## config.mk

```make
export PLATFORM = ihp-sg13g2
export DESIGN_NAME = muldiv_unit
export DESIGN_NICKNAME = d
export VERILOG_FILES = /design/src/rtl/muldiv_pkg.sv /design/src/rtl/muldiv_signfix.sv /design/src/rtl/muldiv_unit.sv
export SDC_FILE = /design/constraint.sdc
export NUM_CORES = 1
export LEC_CHECK = 0
export BUFFER_PORTS_ARGS = -buffer_cell sg13g2_buf_4
export CORE_UTILIZATION = 25
export CTS_CLUSTER_SIZE = 8
export DETAILED_ROUTE_END_ITERATION = 8
export PLACE_DENSITY = 0.48
export RECOVER_POWER = 25
export SYNTH_ARGS = -nofsm -noshare
export SYNTH_HDL_FRONTEND = slang
export SYNTH_SLANG_ARGS = --single-unit
```

## constraint.sdc

```tcl
create_clock -name clk -period 2.8 [get_ports clk]
set_input_delay 0.56 -clock clk [delete_from_list [all_inputs] [get_ports clk]]
set_output_delay 0.56 -clock clk [all_outputs]
set_load 0.01 [all_outputs]
```

## src/rtl/muldiv_pkg.sv

```systemverilog
// Shared op/state encodings and op-class helpers for muldiv_unit.
// Build macro MULDIV_MADD_EN turns op codes 6-9 into multiply-accumulate ops.
package muldiv_pkg;

    localparam int unsigned MD_ITER = 32;

    typedef enum logic [3:0] {
        OP_MULT  = 4'd0,
        OP_MULTU = 4'd1,
        OP_DIV   = 4'd2,
        OP_DIVU  = 4'd3,
        OP_MTHI  = 4'd4,
        OP_MTLO  = 4'd5,
        OP_MADD  = 4'd6,
        OP_MADDU = 4'd7,
        OP_MSUB  = 4'd8,
        OP_MSUBU = 4'd9
    } md_op_t;

    typedef enum logic [1:0] {
        ST_IDLE = 2'd0,
        ST_CALC = 2'd1,
        ST_FIX  = 2'd2
    } md_state_t;

    // Ops that occupy the iterative datapath for the full CALC/FIX sequence.
    function automatic logic is_iter_op(input md_op_t op);
        case (op)
            OP_MULT, OP_MULTU, OP_DIV, OP_DIVU: return 1'b1;
`ifdef MULDIV_MADD_EN
            OP_MADD, OP_MADDU, OP_MSUB, OP_MSUBU: return 1'b1;
`endif
            default: return 1'b0;
        endcase
    endfunction

    function automatic logic is_mul_op(input md_op_t op);
        case (op)
            OP_MULT, OP_MULTU, OP_MADD, OP_MADDU, OP_MSUB, OP_MSUBU: return 1'b1;
            default: return 1'b0;
        endcase
    endfunction

    function automatic logic is_signed_op(input md_op_t op);
        case (op)
            OP_MULT, OP_DIV, OP_MADD, OP_MSUB: return 1'b1;
            default: return 1'b0;
        endcase
    endfunction

    function automatic logic is_acc_op(input md_op_t op);
        case (op)
            OP_MADD, OP_MADDU, OP_MSUB, OP_MSUBU: return 1'b1;
            default: return 1'b0;
        endcase
    endfunction

    function automatic logic is_sub_op(input md_op_t op);
        case (op)
            OP_MSUB, OP_MSUBU: return 1'b1;
            default: return 1'b0;
        endcase
    endfunction

endpackage

```

## src/rtl/muldiv_signfix.sv

```systemverilog
// Combinational conditional two's-complement negate; gives magnitudes at issue
// and applies result sign correction at FIX.
module muldiv_signfix #(
    parameter int unsigned W = 32
) (
    input  logic [W-1:0] val_i,
    input  logic         neg_i,
    output logic [W-1:0] res_c_o
);

    always_comb begin
        res_c_o = neg_i ? (~val_i + W'(1)) : val_i;
    end

endmodule

```

## src/rtl/muldiv_unit.sv

```systemverilog
// Sequential multiply/divide unit owning HI/LO: radix-2 shift-add / restoring divide.
// Build macro MULDIV_MADD_EN enables MADD/MADDU/MSUB/MSUBU accumulation into HI/LO.
module muldiv_unit
    import muldiv_pkg::*;
#(
    parameter int unsigned WIDTH = MD_ITER
) (
    input  logic             clk,
    input  logic             reset,
    input  logic             start,
    input  logic [3:0]       op,
    input  logic [WIDTH-1:0] a,
    input  logic [WIDTH-1:0] b,
    output logic             busy,
    output logic             done,
    output logic [WIDTH-1:0] hi,
    output logic [WIDTH-1:0] lo
);

    localparam int unsigned W2    = 2 * WIDTH;
    localparam int unsigned CNT_W = $clog2(WIDTH + 1);

    md_state_t        state_q, state_d;
    md_op_t           op_q, op_d;
    logic [CNT_W-1:0] cnt_q, cnt_d;
    logic [W2-1:0]    acc_q, acc_d;
    logic [WIDTH-1:0] m_q, m_d;
    logic [WIDTH-1:0] a_q, a_d;
    logic             neg_res_q, neg_res_d;
    logic             neg_rem_q, neg_rem_d;
    logic             dz_q, dz_d;
    logic [WIDTH-1:0] hi_q, hi_d;
    logic [WIDTH-1:0] lo_q, lo_d;
    logic             busy_q, busy_d;
    logic             done_q, done_d;

    md_op_t           op_in;
    logic             sgn_in;
    logic [WIDTH-1:0] a_mag_c, b_mag_c, quo_c, rem_c;
    logic [W2-1:0]    prod_c, mul_res;
    logic [WIDTH:0]   mul_sum, div_diff;

    assign op_in  = md_op_t'(op);
    assign sgn_in = is_signed_op(op_in);

    muldiv_signfix #(.W(WIDTH)) u_abs_a (
        .val_i (a), .neg_i (sgn_in & a[WIDTH-1]), .res_c_o (a_mag_c)
    );
    muldiv_signfix #(.W(WIDTH)) u_abs_b (
        .val_i (b), .neg_i (sgn_in & b[WIDTH-1]), .res_c_o (b_mag_c)
    );
    muldiv_signfix #(.W(W2)) u_fix_prod (
        .val_i (acc_q), .neg_i (neg_res_q), .res_c_o (prod_c)
    );
    muldiv_signfix #(.W(WIDTH)) u_fix_quo (
        .val_i (acc_q[WIDTH-1:0]), .neg_i (neg_res_q), .res_c_o (quo_c)
    );
    muldiv_signfix #(.W(WIDTH)) u_fix_rem (
        .val_i (acc_q[W2-1:WIDTH]), .neg_i (neg_rem_q), .res_c_o (rem_c)
    );

    always_ff @(posedge clk) begin
        if (reset) begin
            state_q   <= ST_IDLE;
            op_q      <= OP_MULT;
            cnt_q     <= '0;
            acc_q     <= '0;
            m_q       <= '0;
            a_q       <= '0;
            neg_res_q <= 1'b0;
            neg_rem_q <= 1'b0;
            dz_q      <= 1'b0;
            hi_q      <= '0;
            lo_q      <= '0;
            busy_q    <= 1'b0;
            done_q    <= 1'b0;
        end else begin
            state_q   <= state_d;
            op_q      <= op_d;
            cnt_q     <= cnt_d;
            acc_q     <= acc_d;
            m_q       <= m_d;
            a_q       <= a_d;
            neg_res_q <= neg_res_d;
            neg_rem_q <= neg_rem_d;
            dz_q      <= dz_d;
            hi_q      <= hi_d;
            lo_q      <= lo_d;
            busy_q    <= busy_d;
            done_q    <= done_d;
        end
    end

    always_comb begin
        state_d   = state_q;
        op_d      = op_q;
        cnt_d     = cnt_q;
        acc_d     = acc_q;
        m_d       = m_q;
        a_d       = a_q;
        neg_res_d = neg_res_q;
        neg_rem_d = neg_rem_q;
        dz_d      = dz_q;
        hi_d      = hi_q;
        lo_d      = lo_q;
        done_d    = 1'b0;
        mul_sum   = {1'b0, acc_q[W2-1:WIDTH]} + {1'b0, m_q};
        div_diff  = acc_q[W2-1:WIDTH-1] - {1'b0, m_q};
`ifdef MULDIV_MADD_EN
        if (is_sub_op(op_q)) begin
            mul_res = {hi_q, lo_q} - prod_c;
        end else if (is_acc_op(op_q)) begin
            mul_res = {hi_q, lo_q} + prod_c;
        end else begin
            mul_res = prod_c;
        end
`else
        mul_res = prod_c;
`endif

        case (state_q)
            ST_IDLE: begin
                if (start) begin
                    if (op_in == OP_MTHI) begin
                        hi_d = a;
                    end else if (op_in == OP_MTLO) begin
                        lo_d = a;
                    end else if (is_iter_op(op_in)) begin
                        state_d   = ST_CALC;
                        op_d      = op_in;
                        cnt_d     = '0;
                        a_d       = a;
                        neg_res_d = sgn_in & (a[WIDTH-1] ^ b[WIDTH-1]);
                        neg_rem_d = sgn_in & a[WIDTH-1];
                        dz_d      = !is_mul_op(op_in) && (b == '0);
                        // Multiplier (or dividend) rides in the low half of the working register.
                        if (is_mul_op(op_in)) begin
                            acc_d = {WIDTH'(0), b_mag_c};
                            m_d   = a_mag_c;
                        end else begin
                            acc_d = {WIDTH'(0), a_mag_c};
                            m_d   = b_mag_c;
                        end
                    end
                end
            end
            ST_CALC: begin
                cnt_d = cnt_q + CNT_W'(1);
                if (cnt_q == CNT_W'(WIDTH - 1)) begin
                    state_d = ST_FIX;
                end
                if (is_mul_op(op_q)) begin
                    acc_d = acc_q[0] ? {mul_sum, acc_q[WIDTH-1:1]} : {1'b0, acc_q[W2-1:1]};
                end else if (!div_diff[WIDTH]) begin
                    acc_d = {div_diff[WIDTH-1:0], acc_q[WIDTH-2:0], 1'b1};
                end else begin
                    acc_d = {acc_q[W2-2:0], 1'b0};
                end
            end
            ST_FIX: begin
                state_d = ST_IDLE;
                done_d  = 1'b1;
                if (is_mul_op(op_q)) begin
                    {hi_d, lo_d} = mul_res;
                end else if (dz_q) begin
                    lo_d = '1;
                    hi_d = a_q;
                end else begin
                    lo_d = quo_c;
                    hi_d = rem_c;
                end
            end
            default: begin
                state_d = ST_IDLE;
            end
        endcase

        busy_d = (state_d != ST_IDLE);
    end

    assign busy = busy_q;
    assign done = done_q;
    assign hi   = hi_q;
    assign lo   = lo_q;

endmodule
```

==> metrics.txt, run 1 <==
# TYPE chip_impl_metric gauge
chip_impl_metric{name="total_inserted_antenna_cells",unit=""} 0
chip_impl_metric{name="maximum_number_of_pins_on_one_net_before_global_route_repair",unit=""} 9
chip_impl_metric{name="report.final.slew_viol_count",unit=""} 0
chip_impl_metric{name="slew_headroom",unit=""} 0.674
chip_impl_metric{name="design_power_total",unit="mW"} 8.36
chip_impl_metric{name="required",unit="ns"} 2.93
chip_impl_metric{name="place_inst",unit=""} 3136
chip_impl_metric{name="drive_above_1_share",unit=""} 0.0723
chip_impl_metric{name="syn_to_final_growth",unit="%"} 19.2
chip_impl_metric{name="max_slew.worst_pin.slew",unit="ns"} 0.816
chip_impl_metric{name="vias_per_cell",unit=""} 5.98
chip_impl_metric{name="clock_insertion_delay_at_the_later_pin_of_the_skew_report",unit="ns"} 0.28
chip_impl_metric{name="drv_cap",unit=""} 0
chip_impl_metric{name="number_of_max_fanout_violations_in_the_final_report",unit=""} 0
chip_impl_metric{name="power.net_switching",unit="mW"} 1.92
chip_impl_metric{name="clock_sink_count",unit=""} 208
chip_impl_info{name="final_common_cell",value="buf_1"} 1
chip_impl_metric{name="static-leakage-power",unit="nW"} 5790
chip_impl_metric{name="final_critical_path_setup_slack",unit="ns"} 0.0109
chip_impl_metric{name="number_of_non_filler_instances_in_the_completed_layout",unit=""} 3194
chip_impl_metric{name="placementRows",unit=""} 95
chip_impl_metric{name="clk_transition_reported_paths",unit="ns"} 0.03
chip_impl_metric{name="io_buffers",unit=""} 136
chip_impl_metric{name="fin_clk_skew",unit="ns"} 0.0140
chip_impl_metric{name="initial_utilization",unit=""} 0.253
chip_impl_metric{name="vias_in_the_first_global_route",unit=""} 19300
chip_impl_metric{name="die-area",unit="sq um"} 159000
chip_impl_metric{name="power_frac_comb",unit=""} 0.173
chip_impl_metric{name="power.switching_fraction",unit=""} 0.229
chip_impl_metric{name="fmax",unit="GHz"} 0.359
chip_impl_metric{name="pre_cts_slack",unit="ns"} -0.255
chip_impl_metric{name="via_count",unit=""} 19100
chip_impl_metric{name="postRouteAntennaNets",unit=""} 0
chip_impl_metric{name="internal-power",unit="mW"} 6.44
chip_impl_metric{name="post-dp-hpwl",unit="um"} 83500
chip_impl_metric{name="first_pass_grt_wire_length",unit="um"} 147000
chip_impl_metric{name="vdd_ir_drop_max",unit="V"} 0.00614
chip_impl_info{name="ys.flop_type",value="dfrbpq_1"} 1
chip_impl_metric{name="grt_util_metal2",unit=""} 0.183
chip_impl_info{name="worstPathCellList",value="or4_1, nor4_2, nand4_1, buf_2, or4_1, nor4_2, nand4_1, or3_1, nor2b_2, buf_8, nand4_1, nor3_2, and2_2, nand2_2, nand3_1, nand4_1, buf_2, a221oi_1"} 1
chip_impl_metric{name="avgRoutedWirePerCell",unit="um"} 31.7
chip_impl_metric{name="proportion_of_synthesized_chip_area_in_sequential_cells",unit=""} 0.309
chip_impl_metric{name="drt-pass1-iter-count",unit=""} 5
chip_impl_metric{name="synth_cells",unit=""} 2652
chip_impl_metric{name="drt-initial-drc-count",unit=""} 987
chip_impl_metric{name="yosysWarningCount",unit=""} 1
chip_impl_metric{name="cts_buffers",unit=""} 31
chip_impl_metric{name="final.setup.tns",unit="ns"} 0
chip_impl_metric{name="vertical_die_dimension",unit="um"} 398
chip_impl_metric{name="post-route-min-period",unit="ns"} 2.79
chip_impl_metric{name="number_of_drc_violations_after_detailed_routing",unit=""} 0
chip_impl_info{name="end_kind",value="flop"} 1
chip_impl_metric{name="postSynthRegisterBits",unit=""} 208
chip_impl_metric{name="floorplan_core_area",unit="sq um"} 130000
chip_impl_metric{name="post-route-period-util",unit=""} 0.996
chip_impl_metric{name="grt_util_metal4",unit=""} 0.00116
chip_impl_metric{name="critical_path.max_fanout",unit=""} 2
chip_impl_metric{name="critical-path-max-stage-delay",unit="ns"} 0.25
chip_impl_metric{name="whs",unit="ns"} 0.268
chip_impl_info{name="grt_setup_unrepaired",value="true"} 1
chip_impl_metric{name="chip_width",unit="um"} 398
chip_impl_info{name="most-common-layout-cells",value="474 x buf_1, 388 x nand2_1, 302 x a21oi_1"} 1
chip_impl_info{name="crit_path_top_delay_cell",value="or4_1"} 1
chip_impl_info{name="tritoncts",value="done"} 1
chip_impl_metric{name="timing_hold_violations_final",unit=""} 0
chip_impl_metric{name="post_synth_instance_area",unit="sq um"} 33000
chip_impl_metric{name="grt_antenna_before_repair",unit=""} 0
chip_impl_metric{name="avgSynthCellArea",unit="sq um"} 12.4
chip_impl_metric{name="nNetsFinal",unit=""} 3265
chip_impl_info{name="cts_root_buf",value="buf_16"} 1
chip_impl_metric{name="cts.path.max_buffers",unit=""} 3
chip_impl_metric{name="power_per_cell_area",unit="nW/um^2"} 213
chip_impl_metric{name="p_clk_frac",unit=""} 0.328
chip_impl_metric{name="wirelength",unit="um"} 101000
chip_impl_info{name="busiest_layer",value="Metal2"} 1
chip_impl_metric{name="pwr-share-seq",unit=""} 0.499
chip_impl_info{name="run_status",value="finished clean"} 1
chip_impl_metric{name="grt_usage",unit=""} 0.0816
chip_impl_metric{name="grt_use_metal3",unit=""} 0.145
chip_impl_metric{name="cts_max_level",unit=""} 2
chip_impl_metric{name="layout.filler_cells",unit=""} 9095
chip_impl_metric{name="final_setup_viols",unit=""} 0
chip_impl_metric{name="worst_ep_arrival_time",unit="ns"} 2.92
chip_impl_metric{name="n_tap_cell",unit=""} 0
chip_impl_metric{name="ios",unit=""} 137
chip_impl_metric{name="grt_overflow_total",unit=""} 0
chip_impl_metric{name="synth.lib_cells_used.distinct",unit=""} 37
chip_impl_metric{name="gp_congestion",unit=""} 0.507
chip_impl_info{name="hold_path.class",value="reg2reg"} 1
chip_impl_info{name="start_kind",value="flop"} 1
chip_impl_info{name="timing.critical_path.mode_cell",value="nand4_1"} 1
chip_impl_info{name="criticalPathCategory",value="reg2reg"} 1
## cells in the mapped netlist, types with 21 or more instances
master    number  share of area
nand2_1      391          0.086
nand3b_1      23         0.0089
o21ai_1      237          0.065
nor4_1        21         0.0069
dfrbpq_1     208           0.31
nor2_1       302          0.066
nor2b_1       30         0.0082
and2_1        24         0.0066
a221oi_1      86          0.038
mux2_1        31          0.017
or2_1         27         0.0074
nand2b_1      77          0.021
a21o_1        24         0.0092
buf_1        294          0.065
buf_2         39          0.011
nor3_1        35         0.0096
a22oi_1       45          0.015
nand3_1       63          0.017
a21oi_1      305          0.084
xnor2_1      179          0.079
inv_1         72          0.012
xor2_1        60          0.026
## power by group through the flow
stage | Sequential [mW] | Combinational [mW] | Clock, mW
floorplan | 4.17 | 0.910 | 0
global placement | 4.21 | 1.38 | 0
detailed placement | 4.21 | 1.38 | 0
CTS | 4.17 | 1.40 | 2.77
global route | 4.18 | 1.61 | 2.88
finish | 4.17 | 1.45 | 2.74
## metrics by stage
stage                     instance area (sq um)  utilization
final                                     39300        0.302
after global routing                      39300        0.302
after CTS                                 39200        0.301
after detailed placement                  37700        0.289
after global placement                    37700        0.289
after floorplan                           34500            -
## layer usage
layer,routed length (um),part of all wire
Metal2,49200,0.49
Metal3,49400,0.49
Metal4,2500,0.025
Metal5,12,0.00012
## repair_timing
item | CTS | global route
gates cloned | 0 | 0
resized for setup | 1 | 45
hold buffers | 0 | 0
pin swaps | 13 | 38
setup buffers | 9 | 22
setup endpoints to repair | 13 | 78
## sequential cells by signal (all words and copies together), names as in the netlist
| name | flops |
|---|---|
| acc_q | 64 |
| a_q | 32 |
| hi | 32 |
| lo | 32 |
| m_q | 32 |
| cnt_q | 6 |
| op_q | 3 |
| state_q | 2 |
| busy | 1 |
| done | 1 |
| dz_q | 1 |
| neg_rem_q | 1 |
| neg_res_q | 1 |
## layout make-up
class                           count  area [sq um]  share of cell area
Tie cell                          208          1510              0.0384
Clock buffer                       33          1500              0.0380
Timing Repair Buffer              649          5840               0.149
Inverter                           73           399              0.0101
Multi-Input combinational cell   2023         19900               0.506
Sequential cell                   208         10200               0.259
## worst max-delay path: cells and delay by family, from the launching register on
| kind | cells | cell delay (ns) |
|---|---|---|
| buf+inv | 3 | 0.32 |
| compound gates | 1 | 0.13 |
| flops | 1 | 0.18 |
| simple gates | 14 | 2.00 |
## cells by family after synthesis
| family | share of synthesized area |
|---|---|
| other | 0.000220 |
| buffers and inverters | 0.0942 |
| flip-flops | 0.309 |
| AO/OA/AOI/OAI | 0.211 |
| AND/OR/NAND/NOR | 0.264 |
| XOR/XNOR | 0.105 |
| multiplexers | 0.0170 |
## path summary, 6_finish.rpt
check | start | to | slack [ns] | cells past startpoint
max | acc_q[3]$_SDFFE_PP0P_ | hi[9]$_SDFFE_PP0P_ | 0.01 | 18
min | cnt_q[5]$_SDFFE_PP0P_ | state_q[1]$_SDFF_PP0_ | 0.27 | 1
max reg2reg | acc_q[3]$_SDFFE_PP0P_ | hi[9]$_SDFFE_PP0P_ | 0.01 | 18
min reg2reg | cnt_q[5]$_SDFFE_PP0P_ | state_q[1]$_SDFF_PP0_ | 0.27 | 1
No activity file was read; power rests on OpenSTA's default activity.
==> run 2: changes to the inputs <==
--- a/config.mk
+++ b/config.mk
@@ -5,12 +5,14 @@
 export SDC_FILE = /design/constraint.sdc
 export NUM_CORES = 1
 export LEC_CHECK = 0
+export ABC_AREA = 1
 export BUFFER_PORTS_ARGS = -buffer_cell sg13g2_buf_4
 export CORE_UTILIZATION = 25
 export CTS_CLUSTER_SIZE = 8
 export DETAILED_ROUTE_END_ITERATION = 8
 export PLACE_DENSITY = 0.48
 export RECOVER_POWER = 25
+export SKIP_LAST_GASP = 1
 export SYNTH_ARGS = -nofsm -noshare
 export SYNTH_HDL_FRONTEND = slang
 export SYNTH_SLANG_ARGS = --single-unit
==> run 2 against run 1 <==
- the run now ends with setup timing unresolved
- non-clock buffer count increased by 319
- combinational power increased by 14%
- sequential power increased by 1%
- synthesized cell count increased by 1.3%
==> metrics.txt, run 2 <==
# TYPE chip_impl_metric gauge
chip_impl_info{name="synth.area.top_cells",value="dfrbpq_1 32%, nand2_1 11%, a21oi_1 8.8%, o21ai_1 8.3%, xnor2_1 5.3%"} 1
chip_impl_metric{name="worst-path-buf-inv",unit=""} 17
chip_impl_metric{name="fmax",unit="GHz"} 0.281
chip_impl_metric{name="layout.filler_cells",unit=""} 8788
chip_impl_metric{name="number_of_drc_violations_after_detailed_routing",unit=""} 0
chip_impl_info{name="tritoncts",value="done"} 1
chip_impl_metric{name="chip_width",unit="um"} 395
chip_impl_metric{name="routedLengthmetal2",unit="um"} 50500
chip_impl_metric{name="drt-initial-drc-count",unit=""} 1327
chip_impl_info{name="crit_path_top_delay_cell",value="dfrbpq_2"} 1
chip_impl_metric{name="power_per_cell_area",unit="nW/um^2"} 202
chip_impl_metric{name="cts.path.max_buffers",unit=""} 3
chip_impl_metric{name="max_slew.worst_pin.slew",unit="ns"} 0.551
chip_impl_metric{name="critical_path.max_fanout",unit=""} 4
chip_impl_metric{name="number_of_max_fanout_violations_in_the_final_report",unit=""} 0
chip_impl_metric{name="post-route-min-period",unit="ns"} 3.56
chip_impl_metric{name="drive_above_1_share",unit=""} 0.128
chip_impl_info{name="run_status",value="finished with violations"} 1
chip_impl_metric{name="synth.lib_cells_used.distinct",unit=""} 40
chip_impl_info{name="start_kind",value="flop"} 1
chip_impl_metric{name="required",unit="ns"} 2.94
chip_impl_metric{name="largest_register_ff_count",unit=""} 64
chip_impl_info{name="final_common_cell",value="buf_1"} 1
chip_impl_metric{name="clock_sink_count",unit=""} 208
chip_impl_info{name="ys.flop_type",value="dfrbpq_1"} 1
chip_impl_metric{name="synth_cells",unit=""} 2687
chip_impl_metric{name="static-leakage-power",unit="nW"} 5480
chip_impl_info{name="largest_reg_by_ff_count",value="acc_q"} 1
chip_impl_metric{name="grt_antenna_before_repair",unit=""} 0
chip_impl_metric{name="cts_buffers",unit=""} 31
chip_impl_metric{name="timing_hold_violations_final",unit=""} 0
chip_impl_metric{name="grt_overflow_total",unit=""} 0
chip_impl_metric{name="proportion_of_synthesized_chip_area_in_sequential_cells",unit=""} 0.315
chip_impl_metric{name="postSynthRegisterBits",unit=""} 208
chip_impl_metric{name="floorplan_core_area",unit="sq um"} 128000
chip_impl_metric{name="post_synth_instance_area",unit="sq um"} 32300
chip_impl_metric{name="total_inserted_antenna_cells",unit=""} 0
chip_impl_info{name="cts_root_buf",value="buf_16"} 1
chip_impl_metric{name="cts_max_level",unit=""} 2
chip_impl_metric{name="vias_per_cell",unit=""} 5.65
chip_impl_metric{name="ios",unit=""} 137
chip_impl_metric{name="final.setup.tns",unit="ns"} -53.81
chip_impl_metric{name="avgRoutedWirePerCell",unit="um"} 27.4
chip_impl_metric{name="vias_in_the_first_global_route",unit=""} 20600
chip_impl_metric{name="postRouteAntennaNets",unit=""} 0
chip_impl_info{name="yosys.cell_count.top_type",value="nand2_1"} 1
chip_impl_info{name="hold_path.class",value="reg2reg"} 1
chip_impl_metric{name="n_tap_cell",unit=""} 0
chip_impl_metric{name="design_power_total",unit="mW"} 8.57
chip_impl_metric{name="report.final.slew_viol_count",unit=""} 0
chip_impl_metric{name="critical-path-max-stage-delay",unit="ns"} 0.22
chip_impl_info{name="most-common-layout-cells",value="789 x buf_1, 416 x nand2_1, 295 x o21ai_1"} 1
chip_impl_metric{name="metal3RoutedLength",unit="um"} 46200
chip_impl_metric{name="clk_transition_reported_paths",unit="ns"} 0.03
chip_impl_metric{name="avgSynthCellArea",unit="sq um"} 12.0
chip_impl_info{name="failed_checks",value="setup timing"} 1
chip_impl_metric{name="initial_utilization",unit=""} 0.253
chip_impl_metric{name="nNetsFinal",unit=""} 3733
chip_impl_metric{name="post-dp-hpwl",unit="um"} 80700
chip_impl_info{name="netlist.top_cell.by_area",value="dfrbpq_1"} 1
chip_impl_metric{name="post-route-period-util",unit=""} 1.27
chip_impl_metric{name="yosys.area.top_type_share",unit=""} 0.315
chip_impl_info{name="topRoutingLayerUsed",value="Metal4"} 1
chip_impl_metric{name="clock_insertion_delay_at_the_later_pin_of_the_skew_report",unit="ns"} 0.27
chip_impl_metric{name="vdd_ir_drop_max",unit="V"} 0.0136
chip_impl_info{name="criticalPathCategory",value="reg2reg"} 1
chip_impl_metric{name="via_count",unit=""} 20700
chip_impl_info{name="grt_setup_unrepaired",value="true"} 1
chip_impl_info{name="synth_commonest_cells",value="501 x nand2_1, 315 x a21oi_1, 295 x o21ai_1"} 1
chip_impl_metric{name="final_critical_path_setup_slack",unit="ns"} -0.758
chip_impl_metric{name="slew_headroom",unit=""} 0.780
chip_impl_metric{name="maximum_number_of_pins_on_one_net_before_global_route_repair",unit=""} 9
chip_impl_metric{name="gp_congestion",unit=""} 0.511
chip_impl_metric{name="die-area",unit="sq um"} 156000
chip_impl_info{name="timing.critical_path.mode_cell",value="buf_1"} 1
chip_impl_metric{name="final_setup_viols",unit=""} 97
chip_impl_metric{name="placementRows",unit=""} 94
chip_impl_info{name="cell_family_contributing_the_most_delay_on_the_critical_path",value="simple AND/OR/NAND/NOR gates"} 1
chip_impl_info{name="end_kind",value="flop"} 1
chip_impl_metric{name="wl_metal4",unit="um"} 3560
chip_impl_metric{name="yosysWarningCount",unit=""} 1
chip_impl_metric{name="fin_clk_skew",unit="ns"} 0.00833
chip_impl_metric{name="worst_ep_arrival_time",unit="ns"} 3.70
chip_impl_metric{name="syn_to_final_growth",unit="%"} 30.9
chip_impl_metric{name="io_buffers",unit=""} 136
chip_impl_metric{name="drt-pass1-iter-count",unit=""} 5
chip_impl_metric{name="wirelength",unit="um"} 100000
chip_impl_metric{name="pre_cts_slack",unit="ns"} -0.923
chip_impl_metric{name="vertical_die_dimension",unit="um"} 395
chip_impl_metric{name="first_pass_grt_wire_length",unit="um"} 147000
chip_impl_metric{name="drv_cap",unit=""} 0
chip_impl_metric{name="post-route-util",unit=""} 0.332
chip_impl_metric{name="grt_usage",unit=""} 0.0819
run 2: changes by cell type in the layout (fill, tap and decap cells not counted), sizes merged, moves of 58 or more:
cell / previous run / this run
buf: 654 / 978
inv: 73 / 292
nand2: 392 / 522
a22oi: 45 / 148
nor2: 303 / 227
a221oi: 86 / 13
xnor2: 179 / 118
o21ai: 237 / 295
run 2: cells by family after synthesis:
kind of cell / share of synthesized area
AOI/OAI and AO/OA: 0.234
xor gates and xnor gates: 0.0602
buffers and inverters: 0.131
DFF: 0.315
muxes: 0.00337
other: 0.000225
and+or+nand+nor: 0.256
run 2: metal layers:
| metal | up-vias | GRT usage |
|---|---|---|
| Metal4 | 0 | 0.00189 |
| Metal2 | 9405 | 0.191 |
| Metal1 | 10800 | - |
| Metal3 | 492 | 0.139 |
| Metal5 | - | 0 |
run 2: power breakdown:
part | switching (mW) | internal [mW] | total [mW]
logic | 0.971 | 0.677 | 1.65
registers | 0.0637 | 4.16 | 4.23
clock network | 0.972 | 1.71 | 2.69
total | 2.01 | 6.55 | 8.57
run 2: layout make-up:
class	instances	area, sq um	area share
Multi-Input combinational cell	1953	18600	0.439
Timing Repair Buffer	968	8730	0.206
Clock buffer	33	1500	0.0354
Sequential cell	208	10200	0.241
Tie cell	208	1510	0.0357
Inverter	292	1810	0.0428
run 2: worst reg2reg max path: cells and delay by family, from the launching register on:
kind | cells | stage delay (ns)
AOI/OAI and AO/OA | 2 | 0.16
buffers and inverters | 17 | 1.11
DFF | 1 | 0.22
and+or+nand+nor | 27 | 1.93
run 2: final timing paths:
path	start	endpoint	slack (ns)	cells past startpoint
min reg2reg	op_q[3]$_SDFFE_PP0P_	op_q[3]$_SDFFE_PP0P_	0.28	2
max reg2reg	acc_q[33]$_SDFFE_PP0P_	acc_q[58]$_SDFFE_PP0P_	-0.76	46
max	acc_q[33]$_SDFFE_PP0P_	acc_q[58]$_SDFFE_PP0P_	-0.76	46
min	op_q[3]$_SDFFE_PP0P_	op_q[3]$_SDFFE_PP0P_	0.28	2
run 2: timing repair:
item	in CTS	in global routing
endpoints found under the setup margin	91	102
pin swaps	12	146
resized for setup	22	148
hold buffers	0	0
setup buffers	193	97
run 2: per-stage QoR:
step / cells / cell area (sq um) / hold WS, ns
2_1_floorplan: 2894 / 34200 / 0.258
3_3_place_gp: 3376 / 38200 / 0.278
3_5_place_dp: 3376 / 38200 / 0.276
4_1_cts: 3602 / 41200 / 0.284
5_1_grt: 3662 / 42300 / 0.314
6_report: 3662 / 42300 / 0.283
==> run 3: changes to the inputs <==
--- a/config.mk
+++ b/config.mk
@@ -10,9 +10,10 @@
 export CORE_UTILIZATION = 25
 export CTS_CLUSTER_SIZE = 8
 export DETAILED_ROUTE_END_ITERATION = 8
-export PLACE_DENSITY = 0.48
+export PLACE_DENSITY = 0.47
 export RECOVER_POWER = 25
 export SKIP_LAST_GASP = 1
 export SYNTH_ARGS = -nofsm -noshare
 export SYNTH_HDL_FRONTEND = slang
+export SYNTH_HIERARCHICAL = 1
 export SYNTH_SLANG_ARGS = --single-unit
==> constraint.sdc (replaced) <==
create_clock -name clk -period 2.8 [get_ports clk]
set_input_delay 0.28 -clock clk [delete_from_list [all_inputs] [get_ports clk]]
set_output_delay 0.28 -clock clk [all_outputs]
set_load 0.01 [all_outputs]
==> run 3 against run 2 <==
- the flow still finishes with violations (setup timing)
- global-route usage is 0.20 points lower
- non-clock buffer count decreased by 226
- critical path depth is 1 higher
- final cell count up 2.0%
- flip-flop and latch count unchanged
- routed wire length is 4.4% higher
- synthesized area increased by 8.0%
- die area grew 7.3%
- critical endpoint is now acc_q[36]$_SDFFE_PP0P_
- largest cell class unchanged
- largest power group unchanged
==> metrics.txt, run 3 <==
# TYPE chip_impl_metric gauge
chip_impl_info{name="run_status",value="finished with violations"} 1
chip_impl_info{name="failed_checks",value="setup timing"} 1
chip_impl_metric{name="pre_cts_slack",unit="ns"} -0.549
chip_impl_metric{name="final_critical_path_setup_slack",unit="ns"} -0.615
chip_impl_metric{name="vias_in_the_first_global_route",unit=""} 21300
chip_impl_metric{name="wirelength",unit="um"} 105000
chip_impl_info{name="start_kind",value="flop"} 1
chip_impl_metric{name="report.final.slew_viol_count",unit=""} 0
chip_impl_metric{name="place_inst",unit=""} 3547
chip_impl_info{name="netlist.top_cell.by_area",value="dfrbpq_1"} 1
chip_impl_metric{name="die-area",unit="sq um"} 167000
chip_impl_info{name="grt_setup_unrepaired",value="true"} 1
chip_impl_metric{name="clk_transition_reported_paths",unit="ns"} 0.03
chip_impl_metric{name="drv_cap",unit=""} 0
chip_impl_metric{name="static-leakage-power",unit="nW"} 6090
chip_impl_metric{name="initial_utilization",unit=""} 0.252
chip_impl_metric{name="avgSynthCellArea",unit="sq um"} 11.8
chip_impl_info{name="synth.area.top_cells",value="dfrbpq_1 29%, a21oi_1 13%, nand2_1 9.6%, o21ai_1 7.7%, xnor2_1 6.9%"} 1
chip_impl_metric{name="cts_buffers",unit=""} 31
chip_impl_metric{name="whs",unit="ns"} 0.196
chip_impl_metric{name="critical-path-max-stage-delay",unit="ns"} 0.21
chip_impl_metric{name="grt_antenna_before_repair",unit=""} 0
chip_impl_metric{name="number_of_max_fanout_violations_in_the_final_report",unit=""} 0
chip_impl_metric{name="maximum_number_of_pins_on_one_net_before_global_route_repair",unit=""} 9
chip_impl_metric{name="clock_insertion_delay_at_the_later_pin_of_the_skew_report",unit="ns"} 0.27
chip_impl_metric{name="avgRoutedWirePerCell",unit="um"} 28.0
chip_impl_metric{name="io_buffers",unit=""} 136
chip_impl_metric{name="final_setup_viols",unit=""} 33
chip_impl_metric{name="grt_overflow_total",unit=""} 0
chip_impl_metric{name="synth.lib_cells_used.distinct",unit=""} 35
chip_impl_metric{name="total_inserted_antenna_cells",unit=""} 0
chip_impl_metric{name="worst_ep_arrival_time",unit="ns"} 3.56
chip_impl_metric{name="grt_usage",unit=""} 0.0799
chip_impl_metric{name="timing_hold_violations_final",unit=""} 0
chip_impl_info{name="synth_commonest_cells",value="491 x a21oi_1, 464 x nand2_1, 365 x inv_1"} 1
chip_impl_info{name="timing.critical_path.mode_cell",value="buf_1"} 1
chip_impl_metric{name="post-route-min-period",unit="ns"} 3.42
chip_impl_metric{name="syn_to_final_growth",unit="%"} 22.4
chip_impl_metric{name="drive_above_1_share",unit=""} 0.0921
chip_impl_metric{name="yosys.area.top_type_share",unit=""} 0.292
chip_impl_metric{name="synth_cells",unit=""} 2969
chip_impl_info{name="tritoncts",value="done"} 1
chip_impl_metric{name="postSynthRegisterBits",unit=""} 208
chip_impl_info{name="final_common_cell",value="buf_1"} 1
chip_impl_info{name="hold_path.class",value="in2reg"} 1
chip_impl_metric{name="vdd_ir_drop_max",unit="V"} 0.00897
chip_impl_metric{name="drt-initial-drc-count",unit=""} 994
chip_impl_metric{name="power_per_cell_area",unit="nW/um^2"} 205
chip_impl_metric{name="chip_width",unit="um"} 409
chip_impl_metric{name="finalInstanceArea",unit="sq um"} 42700
chip_impl_metric{name="via_count",unit=""} 21200
chip_impl_metric{name="clock_sink_count",unit=""} 208
chip_impl_metric{name="yosysWarningCount",unit=""} 8
chip_impl_metric{name="fmax",unit="GHz"} 0.293
chip_impl_metric{name="post_dp_cell_area",unit="sq um"} 39900
chip_impl_metric{name="drt-pass1-iter-count",unit=""} 5
chip_impl_metric{name="post-dp-hpwl",unit="um"} 87400
chip_impl_metric{name="number_of_drc_violations_after_detailed_routing",unit=""} 0
chip_impl_metric{name="nNetsFinal",unit=""} 3808
chip_impl_info{name="ys.flop_type",value="dfrbpq_1"} 1
chip_impl_metric{name="slew_headroom",unit=""} 0.814
chip_impl_info{name="criticalPathCategory",value="reg2reg"} 1
chip_impl_metric{name="fin_clk_skew",unit="ns"} 0.0141
chip_impl_info{name="most-common-layout-cells",value="595 x buf_1, 478 x a21oi_1, 425 x nand2_1"} 1
chip_impl_metric{name="n_tap_cell",unit=""} 0
chip_impl_metric{name="postRouteAntennaNets",unit=""} 0
chip_impl_metric{name="first_pass_grt_wire_length",unit="um"} 153000
chip_impl_info{name="end_kind",value="flop"} 1
chip_impl_info{name="yosys.cell_count.top_type",value="a21oi_1"} 1
chip_impl_metric{name="number_of_non_filler_instances_in_the_completed_layout",unit=""} 3737
chip_impl_metric{name="post_synth_instance_area",unit="sq um"} 34900
chip_impl_metric{name="proportion_of_synthesized_chip_area_in_sequential_cells",unit=""} 0.292
chip_impl_metric{name="max_slew.worst_pin.slew",unit="ns"} 0.466
chip_impl_metric{name="ios",unit=""} 137
chip_impl_info{name="crit_path_top_delay_cell",value="dfrbpq_2"} 1
chip_impl_metric{name="required",unit="ns"} 2.94
chip_impl_info{name="cts_root_buf",value="buf_16"} 1
chip_impl_metric{name="largest_register_ff_count",unit=""} 64
chip_impl_metric{name="placementRows",unit=""} 98
chip_impl_metric{name="post-route-util",unit=""} 0.309
chip_impl_metric{name="critical_path.max_fanout",unit=""} 4
chip_impl_metric{name="cts_max_level",unit=""} 2
chip_impl_metric{name="vias_per_cell",unit=""} 5.67
chip_impl_metric{name="cts.path.max_buffers",unit=""} 3
chip_impl_metric{name="vertical_die_dimension",unit="um"} 409
chip_impl_metric{name="gp_congestion",unit=""} 0.477
chip_impl_metric{name="post-route-period-util",unit=""} 1.22
chip_impl_info{name="largest_reg_by_ff_count",value="acc_q"} 1
chip_impl_metric{name="floorplan_core_area",unit="sq um"} 138000
## run 3: final timing paths
path	from	end	slack, ns	cells after the start
worst min register to register	op_q[3]$_SDFFE_PP0P_	op_q[3]$_SDFFE_PP0P_	0.28	2
worst min-delay path	reset	acc_q[51]$_SDFFE_PP0P_	0.20	2
worst max register to register	acc_q[33]$_SDFFE_PP0P_	acc_q[36]$_SDFFE_PP0P_	-0.62	47
worst max-delay path	acc_q[33]$_SDFFE_PP0P_	acc_q[36]$_SDFFE_PP0P_	-0.62	47
## run 3: worst max-delay path, delay by kind of cell, from the launching register on
family	cells	cell delay (ns)
flops	1	0.21
buf+inv	36	2.34
simple gates	8	0.50
compound gates	3	0.22
## run 3: kinds of logic after synthesis
logic type / after synthesis / synth area share
simple gates: 1018 / 0.244
mux: 31 / 0.0161
xor+xnor: 187 / 0.0777
other cells: 1 / 0.000208
compound gates: 923 / 0.253
flops: 208 / 0.292
buf+inv: 601 / 0.118
## run 3: layout make-up
type                            instances  area (sq um)
Multi-Input combinational cell       2159         20800
Timing Repair Buffer                  742          6490
Sequential cell                       208         10200
Tie cell                              208          1510
Fill cell                            9745         95600
Clock buffer                           33          1500
Inverter                              387          2180
## run 3: routing by layer
metal	track usage	wire, um	vias to the layer above
Metal1	-	-	11300
Metal5	0	85	-
Metal3	0.144	51200	458
Metal2	0.177	50000	9440
Metal4	0.000524	3360	13
## run 3: what timing repair did
action                     in CTS  in global routing
pin swaps                      19                 66
setup buffers                 140                 52
resized for setup              28                 41
setup endpoints to repair      33                 54
hold buffers                    0                  0
## run 3: through the flow
| step | setup TNS (ns) | total power, mW |
|---|---|---|
| 6_report | -11.66 | 8.75 |
| 5_1_grt | -25.02 | 9.11 |
| 4_1_cts | -11.47 | 8.74 |
| 3_5_place_dp | -12.99 | 5.99 |
| 3_3_place_gp | -12.24 | 6.00 |
| 2_1_floorplan | -0.971 | 5.34 |
## run 3: power by group
group	switching, mW	internal (mW)	total, mW
Sequential	0.0814	4.18	4.26
Combinational	1.09	0.704	1.80
Clock	0.971	1.71	2.69
Total	2.15	6.60	8.75
